File: src/rtl/demux8_buf_if.sv
// Bundle of the producer handshake and the two consumer handshakes of demux8_buf.
// The slave modport is the demux's view; master is the producer/consumer side.
interface demux8_buf_if #(
    parameter int WIDTH = 8,
    parameter int AW    = 2
);
    logic             in_valid;
    logic             in_ready;
    logic [WIDTH-1:0] in_data;
    logic             in_s;

    logic             a_valid;
    logic             a_ready;
    logic [WIDTH-1:0] a_data;
    logic [AW:0]      a_count;

    logic             b_valid;
    logic             b_ready;
    logic [WIDTH-1:0] b_data;
    logic [AW:0]      b_count;

    modport master (
        output in_valid, in_data, in_s, a_ready, b_ready,
        input  in_ready, a_valid, a_data, a_count, b_valid, b_data, b_count
    );

    modport slave (
        input  in_valid, in_data, in_s, a_ready, b_ready,
        output in_ready, a_valid, a_data, a_count, b_valid, b_data, b_count
    );
endinterface

File: src/rtl/demux8_buf.sv
// Buffered 1-to-2 demultiplexer: each input beat is steered by in_s into FIFO A or FIFO B,
// and each FIFO drains independently so one stalled consumer never blocks the other.
module demux8_buf #(
    parameter int WIDTH = 8,
    parameter int DEPTH = 4,
    parameter int AW    = 2
) (
    input logic          clk,
    input logic          rst_n,
    demux8_buf_if.slave  bus
);

    localparam logic [AW:0] FULL_CNT = (AW+1)'(DEPTH);

    logic [WIDTH-1:0] memA_q [DEPTH];
    logic [WIDTH-1:0] memB_q [DEPTH];

    logic [AW-1:0] aWrPtr_q, aWrPtr_d, aRdPtr_q, aRdPtr_d;
    logic [AW-1:0] bWrPtr_q, bWrPtr_d, bRdPtr_q, bRdPtr_d;
    logic [AW:0]   aCount_q, aCount_d, bCount_q, bCount_d;

    logic inReady;
    logic aValid, bValid;
    logic aPush, bPush, aPop, bPop;

    // Readiness looks only at the selected channel's registered count, so a pop
    // from a full channel cannot make room for a push in the same cycle.
    always_comb begin
        aValid  = (aCount_q != '0);
        bValid  = (bCount_q != '0);
        inReady = bus.in_s ? (bCount_q != FULL_CNT) : (aCount_q != FULL_CNT);
        aPush   = bus.in_valid & inReady & ~bus.in_s;
        bPush   = bus.in_valid & inReady &  bus.in_s;
        aPop    = aValid & bus.a_ready;
        bPop    = bValid & bus.b_ready;
    end

    always_comb begin
        aWrPtr_d = aWrPtr_q;
        aRdPtr_d = aRdPtr_q;
        aCount_d = aCount_q;
        bWrPtr_d = bWrPtr_q;
        bRdPtr_d = bRdPtr_q;
        bCount_d = bCount_q;

        if (aPush) aWrPtr_d = aWrPtr_q + 1'b1;
        if (aPop)  aRdPtr_d = aRdPtr_q + 1'b1;
        if (bPush) bWrPtr_d = bWrPtr_q + 1'b1;
        if (bPop)  bRdPtr_d = bRdPtr_q + 1'b1;

        case ({aPush, aPop})
            2'b10:   aCount_d = aCount_q + 1'b1;
            2'b01:   aCount_d = aCount_q - 1'b1;
            default: aCount_d = aCount_q;
        endcase

        case ({bPush, bPop})
            2'b10:   bCount_d = bCount_q + 1'b1;
            2'b01:   bCount_d = bCount_q - 1'b1;
            default: bCount_d = bCount_q;
        endcase
    end

    always_ff @(posedge clk or negedge rst_n) begin
        if (!rst_n) begin
            aWrPtr_q <= '0;
            aRdPtr_q <= '0;
            aCount_q <= '0;
            bWrPtr_q <= '0;
            bRdPtr_q <= '0;
            bCount_q <= '0;
        end else begin
            aWrPtr_q <= aWrPtr_d;
            aRdPtr_q <= aRdPtr_d;
            aCount_q <= aCount_d;
            bWrPtr_q <= bWrPtr_d;
            bRdPtr_q <= bRdPtr_d;
            bCount_q <= bCount_d;
        end
    end

    // Storage is deliberately left out of reset; counts alone decide what is valid.
    always_ff @(posedge clk) begin
        if (aPush) memA_q[aWrPtr_q] <= bus.in_data;
        if (bPush) memB_q[bWrPtr_q] <= bus.in_data;
    end

    assign bus.in_ready = inReady;
    assign bus.a_valid  = aValid;
    assign bus.a_data   = memA_q[aRdPtr_q];
    assign bus.a_count  = aCount_q;
    assign bus.b_valid  = bValid;
    assign bus.b_data   = memB_q[bRdPtr_q];
    assign bus.b_count  = bCount_q;

endmodule
File: src/flat_wrapper.sv
// flat-port wrapper written by rule: the top's interface ports become plain ports
module demux8_buf_flat 
#(
    parameter int WIDTH = 8,
    parameter int DEPTH = 4,
    parameter int AW    = 2
)
  (clk, rst_n, bus_in_valid, bus_in_data, bus_in_s, bus_a_ready, bus_b_ready, bus_in_ready, bus_a_valid, bus_a_data, bus_a_count, bus_b_valid, bus_b_data, bus_b_count);
  demux8_buf_if #(.WIDTH(WIDTH), .AW(AW)) bus_i ();
  input logic clk;
  input logic rst_n;
  input wire logic [$bits(bus_i.in_valid)-1:0] bus_in_valid;
  input wire logic [$bits(bus_i.in_data)-1:0] bus_in_data;
  input wire logic [$bits(bus_i.in_s)-1:0] bus_in_s;
  input wire logic [$bits(bus_i.a_ready)-1:0] bus_a_ready;
  input wire logic [$bits(bus_i.b_ready)-1:0] bus_b_ready;
  output wire logic [$bits(bus_i.in_ready)-1:0] bus_in_ready;
  output wire logic [$bits(bus_i.a_valid)-1:0] bus_a_valid;
  output wire logic [$bits(bus_i.a_data)-1:0] bus_a_data;
  output wire logic [$bits(bus_i.a_count)-1:0] bus_a_count;
  output wire logic [$bits(bus_i.b_valid)-1:0] bus_b_valid;
  output wire logic [$bits(bus_i.b_data)-1:0] bus_b_data;
  output wire logic [$bits(bus_i.b_count)-1:0] bus_b_count;
  assign bus_i.in_valid = bus_in_valid;
  assign bus_i.in_data = bus_in_data;
  assign bus_i.in_s = bus_in_s;
  assign bus_i.a_ready = bus_a_ready;
  assign bus_i.b_ready = bus_b_ready;
  assign bus_in_ready = bus_i.in_ready;
  assign bus_a_valid = bus_i.a_valid;
  assign bus_a_data = bus_i.a_data;
  assign bus_a_count = bus_i.a_count;
  assign bus_b_valid = bus_i.b_valid;
  assign bus_b_data = bus_i.b_data;
  assign bus_b_count = bus_i.b_count;
  demux8_buf #(.WIDTH(WIDTH), .DEPTH(DEPTH), .AW(AW)) u_core (.clk(clk), .rst_n(rst_n), .bus(bus_i));
endmodule
File: config.mk
export PLATFORM = asap7
export DESIGN_NAME = demux8_buf_flat
export DESIGN_NICKNAME = d
export VERILOG_FILES = /design/src/rtl/demux8_buf_if.sv /design/src/rtl/demux8_buf.sv /design/src/flat_wrapper.sv
export SDC_FILE = /design/constraint.sdc
export NUM_CORES = 1
export LEC_CHECK = 0
export BUFFER_PORTS_ARGS = -buffer_cell BUFx2_ASAP7_75t_R
export CAP_MARGIN = 0
export CORE_AREA = 1 1 10.7 10.9
export CORNER = TC
export CTS_CLUSTER_SIZE = 16
export DETAILED_ROUTE_END_ITERATION = 8
export DIE_AREA = 0 0 11.7 11.9
export GPL_TIMING_DRIVEN = 0
export PLACE_DENSITY = 0.85
export SLEW_MARGIN = 20
export SYNTH_ARGS = -nofsm -noshare
export SYNTH_HDL_FRONTEND = slang
export SYNTH_SLANG_ARGS = --single-unit
File: constraint.sdc
# times in ps, capacitances in fF
create_clock -name clk -period 540 [get_ports clk]
set_clock_uncertainty 5 [all_clocks]
set_input_delay 54 -clock clk [delete_from_list [all_inputs] [get_ports clk]]
set_output_delay 54 -clock clk [all_outputs]
set_load 3 [all_outputs]
File: asap7_excerpts/config.mk
# Excerpt of asap7/config.mk
# A value set with ?= is a default, which the design's own settings replace.
export DONT_USE_CELLS          = *x1p*_ASAP7* *xp*_ASAP7*
export DONT_USE_CELLS          += SDF* ICG*
export MIN_ROUTING_LAYER       ?= M2
export MIN_CLK_ROUTING_LAYER   ?= M4
export MAX_ROUTING_LAYER       ?= M7
File: asap7_excerpts/tech.lef
# Excerpt of asap7/lef/asap7_tech_1x_201209.lef
LAYER M2
  TYPE ROUTING ;
  DIRECTION HORIZONTAL ;
  WIDTH 0.018 ;
  PITCH 0.045 0.036 ;
END M2
LAYER M3
  TYPE ROUTING ;
  DIRECTION VERTICAL ;
  PITCH 0.036 ;
  WIDTH 0.018 ;
END M3
LAYER M4
  TYPE ROUTING ;
  DIRECTION HORIZONTAL ;
  PITCH 0.048 ;
  WIDTH 0.024 ;
END M4
LAYER M5
  TYPE ROUTING ;
  DIRECTION VERTICAL ;
  PITCH 0.048 ;
  WIDTH 0.024 ;
END M5
LAYER M6
  TYPE ROUTING ;
  DIRECTION HORIZONTAL ;
  PITCH 0.064 ;
  WIDTH 0.032 ;
END M6
LAYER M7
  TYPE ROUTING ;
  DIRECTION VERTICAL ;
  PITCH 0.064 ;
  WIDTH 0.032 ;
  TYPE ROUTING ;
  DIRECTION VERTICAL ;
END M7
# Excerpt of asap7/lef/asap7sc7p5t_28_R_1x_220121a.lef
SITE asap7sc7p5t
  CLASS CORE ;
  SIZE 0.054 BY 0.270 ;
END asap7sc7p5t
File: asap7_excerpts/setRC.tcl
# Excerpt of asap7/setRC.tcl
# kohm/um and fF/um, for estimates until the routed wires are extracted.
set_layer_rc -layer M2 -resistance 4.62311E-02 -capacitance 1.84542E-01
set_layer_rc -layer M3 -resistance 3.63251E-02 -capacitance 1.53955E-01
set_layer_rc -layer M4 -resistance 2.03083E-02 -capacitance 1.89434E-01
set_layer_rc -layer M5 -resistance 1.93005E-02 -capacitance 1.71593E-01
set_layer_rc -layer M6 -resistance 1.18619E-02 -capacitance 1.76146E-01
set_layer_rc -layer M7 -resistance 1.25311E-02 -capacitance 1.47030E-01
set_wire_rc -signal -resistance 3.23151E-02 -capacitance 1.73323E-01
set_wire_rc -clock -resistance 5.13971E-02 -capacitance 1.44549E-01
File: asap7_excerpts/cells.lib
/* An excerpt, not the whole library; the values are those that the flow read. It holds, for a
   selection of cell families, the type with the most total area after synthesis of the first run.
   Some cells of the worst setup path after layout of the first run are included. Delay tables are
   given for some arcs of that path, cut to the rows and columns near its slews and loads. Of an
   arc's conditions, only those that set its delay on the path are kept. Further tables are
   examples, with their first few index points only. Units and nominal conditions, the same in each
   file, are given once. Everything else is left out. */
/* asap7/lib/NLDM/asap7sc7p5t_AO_RVT_TT_nldm_211120.lib.gz */
library (asap7sc7p5t_AO_RVT_TT_nldm_211120) {
  delay_model : table_lookup;
  capacitive_load_unit (1,ff);
  leakage_power_unit : "1pW";
  time_unit : "1ps";
  voltage_unit : "1V";
  nom_temperature : 25;
  nom_voltage : 0.7;
  operating_conditions (PVT_0P7V_25C) {
    process : 1;
    temperature : 25;
    voltage : 0.7;
  }
  lu_table_template (delay_template_7x7_x1) {
    variable_1 : input_net_transition;
    variable_2 : total_output_net_capacitance;
  }
  cell (AO21x1_ASAP7_75t_R) {
    area : 0.08748;
    leakage_power () {
      value : 121.333;
    }
    pin (Y) {
      direction : output;
      function : "(A1 * A2) + (B)";
      max_capacitance : 46.08;
      timing () {
        related_pin : "B";
        timing_sense : positive_unate;
        timing_type : combinational;
        when : "(!A1 * A2)";
        cell_fall (delay_template_7x7_x1) {
          index_1 ("10, 20");
          index_2 ("0.72, 1.44");
          values ( \
            "22.0584, 25.1099", \
            "24.6174, 27.6486" \
          );
        }
      }
    }
    pin (A1) {
      direction : input;
      capacitance : 0.556025;
    }
    pin (A2) {
      direction : input;
      capacitance : 0.57002;
    }
    pin (B) {
      direction : input;
      capacitance : 0.570737;
    }
  }
}
/* asap7/lib/NLDM/asap7sc7p5t_INVBUF_RVT_TT_nldm_220122.lib.gz */
library (asap7sc7p5t_INVBUF_RVT_TT_nldm_211120) {
  lu_table_template (delay_template_7x7_x1) {
    variable_1 : input_net_transition;
    variable_2 : total_output_net_capacitance;
  }
  cell (BUFx2_ASAP7_75t_R) {
    area : 0.0729;
    pin (Y) {
      direction : output;
      function : "A";
      max_capacitance : 92.16;
      timing () {
        related_pin : "A";
        timing_sense : positive_unate;
        timing_type : combinational;
        cell_rise (delay_template_7x7_x1) {
          index_1 ("10, 20, 40");
          index_2 ("5.76, 11.52, 23.04");
          values ( \
            "28.3809, 39.8884, 62.7182", \
            "31.5351, 43.0399, 65.9169", \
            "37.1229, 48.6769, 71.4952" \
          );
        }
      }
    }
    pin (A) {
      direction : input;
      capacitance : 0.534279;
    }
  }
}
/* asap7/lib/NLDM/asap7sc7p5t_OA_RVT_TT_nldm_211120.lib.gz */
library (asap7sc7p5t_OA_RVT_TT_nldm_211120) {
  cell (OA211x2_ASAP7_75t_R) {
    area : 0.11664;
    leakage_power () {
      value : 158.446;
    }
    pin (Y) {
      direction : output;
      function : "(A1 * B * C) + (A2 * B * C)";
      max_capacitance : 92.16;
    }
    pin (A1) {
      direction : input;
      capacitance : 0.488092;
    }
    pin (A2) {
      direction : input;
      capacitance : 0.516908;
    }
    pin (B) {
      direction : input;
      capacitance : 0.393812;
    }
    pin (C) {
      direction : input;
      capacitance : 0.404454;
    }
  }
}
/* asap7/lib/NLDM/asap7sc7p5t_SEQ_RVT_TT_nldm_220123.lib */
library (asap7sc7p5t_SEQ_RVT_TT_nldm_220123) {
  lu_table_template (delay_template_7x7) {
    variable_1 : input_net_transition;
    variable_2 : total_output_net_capacitance;
  }
  power_lut_template (passive_power_template_7x1) {
    variable_1 : input_transition_time;
  }
  cell (DFFASRHQNx1_ASAP7_75t_R) {
    area : 0.37908;
    pin (QN) {
      direction : output;
      function : "IQN";
      max_capacitance : 46.08;
      timing () {
        related_pin : "CLK";
        timing_sense : non_unate;
        timing_type : rising_edge;
        cell_rise (delay_template_7x7) {
          index_1 ("10, 20, 40, 80");
          index_2 ("0.72, 1.44");
          values ( \
            "53.0107, 58.1956", \
            "56.3661, 61.5683", \
            "61.9452, 67.1315", \
            "69.8395, 75.034" \
          );
        }
      }
    }
    pin (CLK) {
      direction : input;
      capacitance : 0.462899;
    }
    pin (D) {
      direction : input;
      capacitance : 0.561679;
    }
    pin (RESETN) {
      direction : input;
      capacitance : 0.73979;
    }
    pin (SETN) {
      direction : input;
      capacitance : 1.07945;
    }
    ff (IQN,IQNN) {
      clear : "!SETN";
      clocked_on : "CLK";
      next_state : "!D";
      preset : "!RESETN";
    }
  }
  cell (DFFHQNx1_ASAP7_75t_R) {
    area : 0.2916;
    leakage_power () {
      value : 229.737;
    }
    pin (QN) {
      direction : output;
      function : "IQN";
      max_capacitance : 46.08;
    }
    pin (CLK) {
      direction : input;
      capacitance : 0.474736;
      internal_power () {
        when : "(!D * !QN)";
        fall_power (passive_power_template_7x1) {
          index_1 ("5, 10, 20");
          values ( \
            "0.573837, 0.570405, 0.564506" \
          );
        }
      }
    }
    pin (D) {
      direction : input;
      capacitance : 0.558822;
    }
    ff (IQN,IQNN) {
      clocked_on : "CLK";
      next_state : "!D";
    }
  }
}
/* asap7/lib/NLDM/asap7sc7p5t_SIMPLE_RVT_TT_nldm_211120.lib.gz */
library (asap7sc7p5t_SIMPLE_RVT_TT_nldm_211120) {
  lu_table_template (delay_template_7x7_x1) {
    variable_1 : input_net_transition;
    variable_2 : total_output_net_capacitance;
  }
  cell (AND3x1_ASAP7_75t_R) {
    area : 0.08748;
    leakage_power () {
      value : 100.76;
    }
    pin (Y) {
      direction : output;
      function : "(A * B * C)";
      max_capacitance : 46.08;
    }
    pin (A) {
      direction : input;
      capacitance : 0.589755;
    }
    pin (B) {
      direction : input;
      capacitance : 0.553015;
    }
    pin (C) {
      direction : input;
      capacitance : 0.55229;
    }
  }
  cell (NAND2x1_ASAP7_75t_R) {
    area : 0.08748;
    leakage_power () {
      value : 91.2355;
    }
    pin (Y) {
      direction : output;
      function : "(!A) + (!B)";
      max_capacitance : 46.08;
      timing () {
        related_pin : "B";
        timing_sense : negative_unate;
        timing_type : combinational;
        cell_fall (delay_template_7x7_x1) {
          index_1 ("20, 40, 80");
          index_2 ("0.72, 1.44, 2.88");
          values ( \
            "10.2158, 13.1088, 17.7457", \
            "12.9037, 16.8992, 23.1671", \
            "15.9811, 21.3879, 30.0204" \
          );
        }
      }
    }
    pin (A) {
      direction : input;
      capacitance : 0.990183;
    }
    pin (B) {
      direction : input;
      capacitance : 0.990331;
    }
  }
}
## The excerpt's cells in the synthesized netlist of the first run

Cells by type:

| library cell | count | total area (sq um) |
|---|---|---|
| DFFHQNx1 | 64 | 18.662 |
| AO21x1 | 73 | 6.386 |
| DFFASRHQNx1 | 14 | 5.307 |
| AND3x1 | 43 | 3.762 |
| NAND2x1 | 39 | 3.412 |
| OA211x2 | 21 | 2.449 |
| BUFx2 | 10 | 0.729 |
| types not in the excerpt (21) | 161 | 14.376 |
| total | 425 | 55.083 |

## Slew, load and delay along the final worst setup path of the first run

Extracted parasitics: loads include the wires, and delays are computed at the effective capacitance, not at the whole load.

- Kind: reg-to-output
- Launch clock arrival: 64.9 ps

Arc by arc:

| library cell | timing arc | transitions | input wire delay (ps) | slew at the input (ps) | fanout | output load (fF) | cell delay (ps) |
|---|---|---|---|---|---|---|---|
| DFFASRHQNx1 | CLK->QN | rise->rise | 0.0 | 37.9 | 1 | 0.81 | 62.0 |
| BUFx3 | A->Y | rise->rise | 0.1 | 19.6 | 7 | 6.96 | 28.0 |
| BUFx2 | A->Y | rise->rise | 0.9 | 25.7 | 10 | 12.22 | 45.2 |
| NAND2x1 | B->Y | rise->fall | 0.7 | 60.2 | 1 | 0.64 | 13.9 |
| OA211x2 | B->Y | fall->fall | 0.1 | 16.8 | 1 | 0.80 | 37.3 |
| AO21x1 | B->Y | fall->fall | 0.1 | 13.5 | 1 | 0.89 | 23.6 |
| BUFx2 | A->Y | fall->fall | 0.1 | 11.4 | 1 | 3.16 | 24.1 |

- Arrival: 301.3 ps
- Required time: 481.0 ps
- Slack: 179.7 ps

==> summary.txt, run 1 <==
Status
  – Status: completed

STA
  – Final worst path period share: 66.7%
  – Unrepaired setup endpoints after global routing: no
  – Final WS setup: 180 ps
  – Fmax: 2780 MHz
  – Setup-failing EPs final: 0
  – Setup TNS: 0 ps
  – Tmin final: 360 ps
  – Final Max Tran Viols: 0
  – Hold Fails Final Rpt: 0
  – Slew of the pin with the lowest slew margin: 85.7 ps
  – Relative slew margins: 73.2%

Routing
  – Total number of vias: 3,871
  – Drt via density: 6.84
  – Antenna-violating nets left: 0
  – Routed wire length per instance: 1.80 um
  – DRC violations left: 0
  – Drt pass-1 iters: 4
  – M3 Wirelength: 505 um
  – M4 routed WL: 119 um
  – WL M2: 363 um
  – Routed WL: 1020 um
  – DR iter-0 viols: 127

Clock network
  – Cts hold-fix bufs: 2
  – Clock buffer count from CTS: 9
  – Postcts setup bufs: 0
  – Clock Latency Late Sink: 65 ps
  – Num Clock Sinks: 78
  – Max clock buf depth: 2
  – Number of gates resized after cts: 0
  – Clk root buf: BUFx2
  – Number of H-tree levels: 3
  – CTS tree: built
  – Clock transition at the registers of the reported paths: 38 ps

Finish
  – Layout cell share with drive strength beyond 1: 31.0%
  – Area grow syn2layout: 12.8%
  – Net count, final: 503
  – Non-Filler Instances: 566
  – Fillers: 481
  – Diode count: 0

Synthesis
  – Distinct cells, synth: 28
  – Post-synth ARST share: 17.9%
  – Share of the synthesized area in the top cell type: 33.9%
  – Synth warn: 1
  – Synthesized netlist cell count: 425
  – Post-synth top area cell: DFFHQNx1
  – Primary FF master, synth: DFFHQNx1
  – Register bit total from synthesis: 78
  – Main area contributors after synthesis: DFFHQNx1 (34%), AO21x1 (12%), DFFASRHQNx1 (9.6%)
  – Seq/Total Area, Yosys: 43.5%
  – Most common library cells after synthesis: AO21x1 (73), DFFHQNx1 (64), INVx1 (55), AND3x1 (43), NAND2x1 (39)
  – Post-Syn Area: 55.1 um2
  – Syn_area_per_cell: 0.130 um2
  – Count leader, synth: AO21x1

Global routing
  – Vias in the first global route: 3,602
  – Total Routing Usage GR: 9.32%
  – Global-route wire length before repair: 1670 um
  – Global route overflow: 0
  – Largest net degree at the start of global routing: 15

Placement
  – IO Port Bufs: 38
  – Post-Place Worst Slack: 259 ps
  – GPL Wtd Cong: 0.556
  – Dpl cells: 548
  – HPWL after DPL: 741 um

Power and ir drop
  – Worst VDD drop: 4.38 mV
  – Cell area power density: 15,700 nW/um2
  – Design Power: 0.974 mW
  – Leak: 48.3 nW

Critical path
  – Setup crit end kind: primary output
  – Data required, critical path: 481 ps
  – Critical Path AT: 301 ps
  – Crit start category: flip-flop
  – CP Class: reg -> out
  – CP Max Fanout: 10

Floorplanning
  – Area of the core: 94.0 um2
  – I/O Pins: 39
  – Row cnt: 36
  – Die width: 11.7 um
  – Die Y: 11.9 um
  – Starting Density: 58.6%
  – Die area: 139 um2

Worst hold path
  – Worst hold-check path type: in -> async

Flow run
  – Max cap viols: 0
==> sequential cells by signal (all words and copies together), names as in the netlist <==
signal,cells
u_core.memA_q,32
u_core.memB_q,32
u_core.bus.a_count,3
u_core.bus.b_count,3
u_core.aRdPtr_q,2
u_core.aWrPtr_q,2
u_core.bRdPtr_q,2
u_core.bWrPtr_q,2
==> metal layers <==
layer	vias to the layer above	global-route usage (%)	part of all wire [%]
M1	1531	-	-
M2	2033	21.6	36
M6	0	0	0
M4	29	2.52	12
M3	278	18.7	50
M5	0	2.71	2.7
M7	-	0	0
==> where the power goes <==
group / switching (mW) / internal [mW] / total, mW
logic: 0.249 / 0.248 / 0.497
clock network: 0.0574 / 0.0405 / 0.0980
registers: 0.0589 / 0.320 / 0.379
total: 0.366 / 0.609 / 0.974
==> stage by stage <==
| step | cell area (um2) | hold WS [ps] | utilization, % |
|---|---|---|---|
| after global routing | 62.1 | 6.13 | 66.1 |
| after global placement | 60.5 | 57.5 | 64.4 |
| after CTS | 62.1 | 9.93 | 66.1 |
| after detailed placement | 60.5 | 57.6 | 64.4 |
| after floorplan | 55.7 | 27.8 | - |
| final | 62.1 | 10.6 | 66.1 |
==> cell usage in the layout (no fill, tap or decap), types with 2 or more instances in the layout <==
cell type and n:
XNOR2x2 11, NAND2x2 3, NOR2x1 10, AOI21x1 16, INVx2 3, DFFHQNx1 64, TIEHIx1 14, DFFASRHQNx1 14
BUFx6f 3, OA211x2 21, INVx3 2, AND2x2 7, OA21x2 19, OR3x1 8, NAND2x1 39, BUFx10 2
XNOR2x1 2, AO21x1 73, INVx1 55, BUFx2 61, AND3x1 43, AND2x4 3, BUFx3 5, AO21x2 9
==> final timing paths <==
check | startpoint | end | slack (ps) | depth (start not counted)
worst max-delay path | u_core.aRdPtr_q[0] | bus_a_data[3] | 180 | 6
worst min-delay path | rst_n | u_core.bus.a_count[1] | 11 | 3
worst max register to register | u_core.bus.b_count[0] | u_core.memB_q[1][7] | 274 | 6
worst min register to register | u_core.memA_q[3][2] | u_core.memA_q[3][2] | 59 | 2
max in group asynchronous | rst_n | u_core.bRdPtr_q[0] | 493 | 3
min in group clk | bus_in_data[3] | u_core.memA_q[1][3] | 11 | 2
==> worst max-delay path, stage by stage (launching register included) <==
cell	delay [ps]
DFFASRHQNx1	62
BUFx3	28
BUFx2	45
NAND2x1	14
OA211x2	37
AO21x1	24
BUFx2	24
==> final cells by class <==
| cell class | count | area, um2 | share of cell area, % |
|---|---|---|---|
| multi-input combinational | 269 | 26.6 | 42.8 |
| sequential | 78 | 24.0 | 38.6 |
| timing repair buffer | 40 | 2.92 | 4.69 |
| inverter | 58 | 2.58 | 4.15 |
| tap | 72 | 2.10 | 3.38 |
| buffer | 19 | 1.87 | 3.00 |
| clock buffer | 14 | 1.33 | 2.14 |
| tie | 14 | 0.612 | 0.985 |
| clock inverter | 2 | 0.146 | 0.235 |
==> cell families after synthesis <==
kind of cell	count (synthesis)	share of synthesized area, %
AOI/OAI and AO/OA	141	25.5
and+or+nand+nor	115	19.0
DFF	78	43.5
buffers and inverters	77	8.07
xor gates and xnor gates	13	3.84
other	1	0.0794
(Power assumes the default switching activity.)
==> run 2, diff against run 1 <==
- CORE_AREA: 1 1 10.7 10.9 -> 1 1 10.8 11
- DIE_AREA: 0 0 11.7 11.9 -> 0 0 11.8 12
- PLACE_DENSITY: 0.85 -> 0.84
- clock period: 540 -> 380 ps (I/O delays scaled with it)
==> run 2 against run 1 <==
Net effect:
- global-route usage about the same
- worst setup slack got worse by 150 ps
- sequential power up 42%
- cell count is 1.6% higher
- total power rose by 44%
- critical path depth stayed put
- count of clock-buffer cells in the layout increased by 1
- critical path type unchanged
==> summary.txt, run 2 (synthesis gave the netlist of run 1 again) <==
Status
  – Status: completed

Clock network
  – Num Clock Sinks: 78 (unchanged)
  – Number of H-tree levels: 3 (unchanged)
  – Cts hold-fix bufs: 11 (+9)
  – Clock Latency Late Sink: 66 ps (about the same)
  – Clock buffer count from CTS: 9 (unchanged)
  – CTS tree: built
  – Number of gates resized after cts: 0 (unchanged)
  – Clk root buf: BUFx2
  – Postcts setup bufs: 0 (unchanged)
  – Clock transition at the registers of the reported paths: 38 ps (about the same)
  – Max clock buf depth: 2 (unchanged)

Placement
  – HPWL after DPL: 748 um (+0.90%)
  – IO Port Bufs: 38 (unchanged)
  – Dpl cells: 548 (unchanged)
  – Post-Place Worst Slack: 112 ps (-147 ps)
  – DP Area: 60.5 um2 (unchanged)
  – GPL Wtd Cong: 0.547 (-1.7%)

Finish
  – Layout cell share with drive strength beyond 1: 32.2% (+1.2 points)
  – Utilization after layout: 66.3% (+0.14 points)
  – Area grow syn2layout: 14.3%
  – Diode count: 0 (unchanged)
  – Net count, final: 512 (+1.8%)
  – Area of the multi-input gates: 26.6 um2 (unchanged)
  – Sequential Area: 24.0 um2 (unchanged)
  – Top flop regs: u_core.memA_q x32, u_core.memB_q x32
  – Most frequent cells in the layout: AO21x1 (73), BUFx2 (69), DFFHQNx1 (64)
  – Fillers: 516 (+7.3%)
  – Commonest non-fill, non-tap cell in the layout: AO21x1
  – Non-Filler Instances: 575 (+1.6%)
  – Design area: 63.0 um2 (+1.3%)

STA
  – Slew of the pin with the lowest slew margin: 86.0 ps (+0.299 ps)
  – Tmin final: 346 ps
  – Unrepaired setup endpoints after global routing: no
  – Fmax: 2890 MHz
  – Final hold slack: 9.35 ps (-1.23 ps)
  – Final WS setup: 34.1 ps (-146 ps)
  – Setup-failing EPs final: 0 (unchanged)
  – Final Max Tran Viols: 0 (unchanged)
  – Relative slew margins: 73.1% (-0.094 points)
  – Setup TNS: 0 ps (unchanged)
  – Hold Fails Final Rpt: 0 (unchanged)
  – Final worst path period share: 91.0%

Worst hold path
  – Worst hold-check path type: in -> async

Routing
  – DR iter-0 viols: 80 (-37%)
  – Drt via density: 6.83 (-0.19%)
  – Routed WL: 1040 um (+1.9%)
  – Total number of vias: 3,925 (+1.4%)
  – Routed wire length per instance: 1.80 um (+0.27%)
  – Drt pass-1 iters: 4 (unchanged)
  – Antenna-violating nets left: 0 (unchanged)
  – DRC violations left: 0 (unchanged)

Flow run
  – Max cap viols: 0 (unchanged)

Critical path
  – CP max-delay cell: DFFASRHQNx1
  – CP Max Fanout: 10 (unchanged)
  – Data required, critical path: 337 ps (-144 ps)
  – CP Class: reg -> out
  – Cell family with most CP delay: buffers and inverters
  – R2R depth: 6 (unchanged)
  – Crit start category: flip-flop
  – CP bufs+invs: 3 (unchanged)
  – Worst path max stage delay: 61 ps (about the same)
  – WP depth: 6 (unchanged)
  – Critical Path AT: 303 ps (+2 ps)
  – Crit path cell chain: BUFx3 -> BUFx2 -> NAND2x1 -> OA211x2 -> AO21x1 -> BUFx2
  – Setup crit end kind: primary output
  – Crit path top cell by count: BUFx2

Power and ir drop
  – Worst VDD drop: 7.08 mV (+62%)
  – Design Power: 1.40 mW (+44%)
  – Leak: 49.2 nW (+1.9%)
  – Cell area power density: 22,200 nW/um2 (+42%)

Floorplanning
  – Die width: 11.8 um (+0.85%)
  – Area of the core: 95.0 um2 (+1.1%)
  – I/O Pins: 39 (unchanged)
  – Die Y: 12 um (+0.84%)
  – Starting Density: 58.0% (-0.65 points)
  – Die area: 142 um2 (+1.7%)
  – Row cnt: 36 (unchanged)

Global routing
  – Largest net degree at the start of global routing: 15 (unchanged)
  – Global-route wire length before repair: 1720 um (+2.9%)
  – Vias in the first global route: 3,718 (+3.2%)
  – Global route overflow: 0 (unchanged)
  – Total Routing Usage GR: 9.33% (about the same)
-- run 2: final timing paths --
check,start,to,slack [ps]
max in group asynchronous,rst_n,u_core.bRdPtr_q[1],333
setup / recovery,u_core.bRdPtr_q[0],bus_b_data[5],34
hold reg to reg,u_core.memA_q[0][5],u_core.memA_q[0][5],59
setup reg to reg,u_core.bus.b_count[0],u_core.memB_q[3][7],112
hold / removal,rst_n,u_core.bus.a_count[1],9
min in group clk,bus_a_ready,u_core.aRdPtr_q[0],11
-- run 2: where the power goes --
group | switching, mW | leakage, nW | internal (mW)
clock network | 0.0827 | 1.95 | 0.0697
logic | 0.354 | 30.2 | 0.353
registers | 0.0843 | 17.1 | 0.455
total | 0.521 | 49.2 | 0.878
-- run 2: area by class of cell --
cell class              count  share of cell area [%]
clock buffers              15                    2.50
clock inverters             1                   0.116
flip-flops and latches     78                    38.1
multi-input cells         269                    42.3
plain buffers              19                    2.96
repair buffers             49                    5.67
well taps                  72                    3.33
inverters                  58                    4.10
tie cells                  14                   0.972
-- run 2: worst min-delay path, delay by kind of cell --
| family | cells | cell delay, ps |
|---|---|---|
| buffers and inverters | 4 | 80 |
-- run 2: metal layers --
metal  wire length [um]  global-route usage, %  vias up  share of wire, %
M1                    -                      -     1548                 -
M6                    0                      0        0                 0
M7                    0                      0        -                 0
M2                  387                   21.5     2093                37
M3                  510                   18.4      250                49
M4                  105                   2.23       34                10
M5                   33                   3.57        0               3.2
==> run 3, diff against run 2 <==
- CORE_AREA: 1 1 10.8 11 -> 1 1 12.9 13.1
- DIE_AREA: 0 0 11.8 12 -> 0 0 13.9 14.1
- PLACE_DENSITY: 0.84 -> 0.62
==> run 3 against run 2 <==
Net effect:
- largest power group unchanged
- cell count is 1.2% higher
- register-to-register slack better by 5 ps
- critical path type unchanged
- clock power hardly changed
- combinational power hardly changed
- global-route usage is 2.2 points lower
- sequential cell count stayed put
- core utilization is 22 points lower
- sequential power hardly changed
- maximum frequency is 3.2% higher
- non-clock buffer count is 9 lower
- highest routed layer unchanged
- critical path depth stayed put
==> summary.txt, run 3 (synthesis gave the netlist of run 1 again) <==
Status
  – Status: completed

Global routing
  – Vias in the first global route: 3,493 (-6.1%)
  – Global route overflow: 0 (unchanged)
  – Largest net degree at the start of global routing: 15 (unchanged)
  – Total Routing Usage GR: 7.13% (-2.2 points)
  – Global-route wire length before repair: 1760 um (+2.2%)

Floorplanning
  – Area of the core: 140 um2 (+48%)
  – I/O Pins: 39 (unchanged)
  – Die width: 13.9 um (+18%)
  – Starting Density: 39.2% (-19 points)
  – Die Y: 14.1 um (+17%)
  – Die area: 196 um2 (+38%)
  – Row cnt: 44 (+22%)

Clock network
  – Clock buffer count from CTS: 9 (unchanged)
  – Number of gates resized after cts: 0 (unchanged)
  – Number of H-tree levels: 3 (unchanged)
  – Max clock buf depth: 2 (unchanged)
  – CTS tree: built
  – Num Clock Sinks: 78 (unchanged)
  – Clock transition at the registers of the reported paths: 24 ps (-14 ps)
  – Postcts setup bufs: 0 (unchanged)
  – Clock Latency Late Sink: 63 ps (-2 ps)
  – Clk root buf: BUFx4
  – Cts hold-fix bufs: 2 (-9)

Routing
  – DR iter-0 viols: 103 (+29%)
  – Drt via density: 6.62 (-3.1%)
  – Antenna-violating nets left: 0 (unchanged)
  – DRC violations left: 0 (unchanged)
  – Routed wire length per instance: 1.92 um (+6.5%)
  – Drt pass-1 iters: 4 (unchanged)
  – Total number of vias: 3,850 (-1.9%)
  – Routed WL: 1120 um (+7.8%)

Critical path
  – Crit path cell chain: BUFx3 -> BUFx2 -> NAND2x1 -> OA211x2 -> AO21x1 -> BUFx2
  – Critical Path AT: 292 ps (-11 ps)
  – CP Max Fanout: 10 (unchanged)
  – CP Class: reg -> out
  – Worst reg2reg path endpoint: u_core.memB_q[3][0]
  – Cell family with most CP delay: buffers and inverters
  – Reg2Reg Launch Point: u_core.bus.b_count[0]
  – Crit start category: flip-flop
  – CP bufs+invs: 3 (unchanged)
  – CP max-delay cell: DFFASRHQNx1
  – Data required, critical path: 337 ps (about the same)
  – Setup crit end kind: primary output
  – FF-to-FF setup slack: 117 ps (+5 ps)
  – Crit path top cell by count: BUFx2
  – R2R depth: 6 (unchanged)
  – Worst path max stage delay: 58 ps (-4 ps)

Placement
  – HPWL after DPL: 786 um (+5.2%)
  – Post-Place Worst Slack: 115 ps (+2.99 ps)
  – GPL Wtd Cong: 0.526 (-3.7%)
  – DP Area: 61.0 um2 (+0.77%)
  – IO Port Bufs: 38 (unchanged)
  – Dpl cells: 564 (+2.9%)

Finish
  – Non-Filler Instances: 582 (+1.2%)
  – Most frequent cells in the layout: AO21x1 (73), DFFHQNx1 (64), INVx1 (55)
  – Design area: 62.8 um2 (-0.30%)
  – Fillers: 729 (+41%)
  – Top flop regs: u_core.memA_q x32, u_core.memB_q x32
  – Diode count: 0 (unchanged)
  – Layout cell share with drive strength beyond 1: 31.0% (-1.2 points)
  – Area grow syn2layout: 14.0%
  – Area of the multi-input gates: 26.6 um2 (unchanged)
  – Sequential Area: 24.0 um2 (unchanged)
  – Utilization after layout: 44.7% (-22 points)
  – Commonest non-fill, non-tap cell in the layout: AO21x1
  – Net count, final: 503 (-1.8%)

STA
  – Setup-failing EPs final: 0 (unchanged)
  – Fmax: 2980 MHz (+3.2%)
  – Tmin final: 335 ps (-10.7 ps)
  – Final hold slack: 3.04 ps (-6.31 ps)
  – Hold Fails Final Rpt: 0 (unchanged)
  – Final worst path period share: 88.2% (-2.8 points)
  – Unrepaired setup endpoints after global routing: no
  – Final WS setup: 44.8 ps (+10.7 ps)
  – Setup TNS: 0 ps (unchanged)
  – Relative slew margins: 75.0% (+1.9 points)
  – Final Max Tran Viols: 0 (unchanged)
  – Slew of the pin with the lowest slew margin: 79.9 ps (-6.11 ps)

Power and ir drop
  – Cell area power density: 22,300 nW/um2 (+0.46%)
  – Leak: 48.6 nW (-1.3%)
  – Worst VDD drop: 3.62 mV (-49%)
  – Design Power: 1.40 mW (+0.16%)

Worst hold path
  – Worst hold-check path type: in -> async

Flow run
  – Max cap viols: 0 (unchanged)
-- run 3: routing by layer --
layer,wire length (um),vias up,global-route usage [%]
M1,-,1530,-
M2,469,2081,17.2
M3,517,200,13.3
M4,93,39,1.86
M5,37,0,2.53
M6,0,0,0
M7,0,-,0
-- run 3: worst max-delay path by stage --
stage | start | endpoint | slack [ps] | cells past startpoint
after global routing | u_core.bRdPtr_q[0] | bus_b_data[4] | 35 | 6
after detailed placement | u_core.bRdPtr_q[0] | bus_b_data[4] | 115 | 6
after global placement | u_core.bRdPtr_q[0] | bus_b_data[4] | 116 | 6
after floorplan | u_core.bus.b_count[0] | u_core.memB_q[3][0] | 137 | 6
final | u_core.bRdPtr_q[0] | bus_b_data[4] | 45 | 6
after CTS | u_core.bRdPtr_q[0] | bus_b_data[4] | 43 | 6
-- run 3: layout make-up --
| class | count | share of cell area (%) |
|---|---|---|
| tie | 14 | 0.975 |
| clock buffer | 16 | 2.62 |
| buffer | 19 | 2.97 |
| tap | 88 | 4.09 |
| inverter | 58 | 4.11 |
| multi-input combinational | 269 | 42.4 |
| timing repair buffer | 40 | 4.64 |
| sequential | 78 | 38.2 |
-- run 3: where the power goes --
group	leakage (nW)	total, mW	internal, mW	switching (mW)
Clock	1.93	0.154	0.0734	0.0806
Sequential	17.1	0.541	0.457	0.0840
Combinational	29.5	0.707	0.352	0.355
-- run 3: worst min-delay path, cell delays in order --
cell,delay [ps]
BUFx2,13
BUFx2,16
BUFx2,39
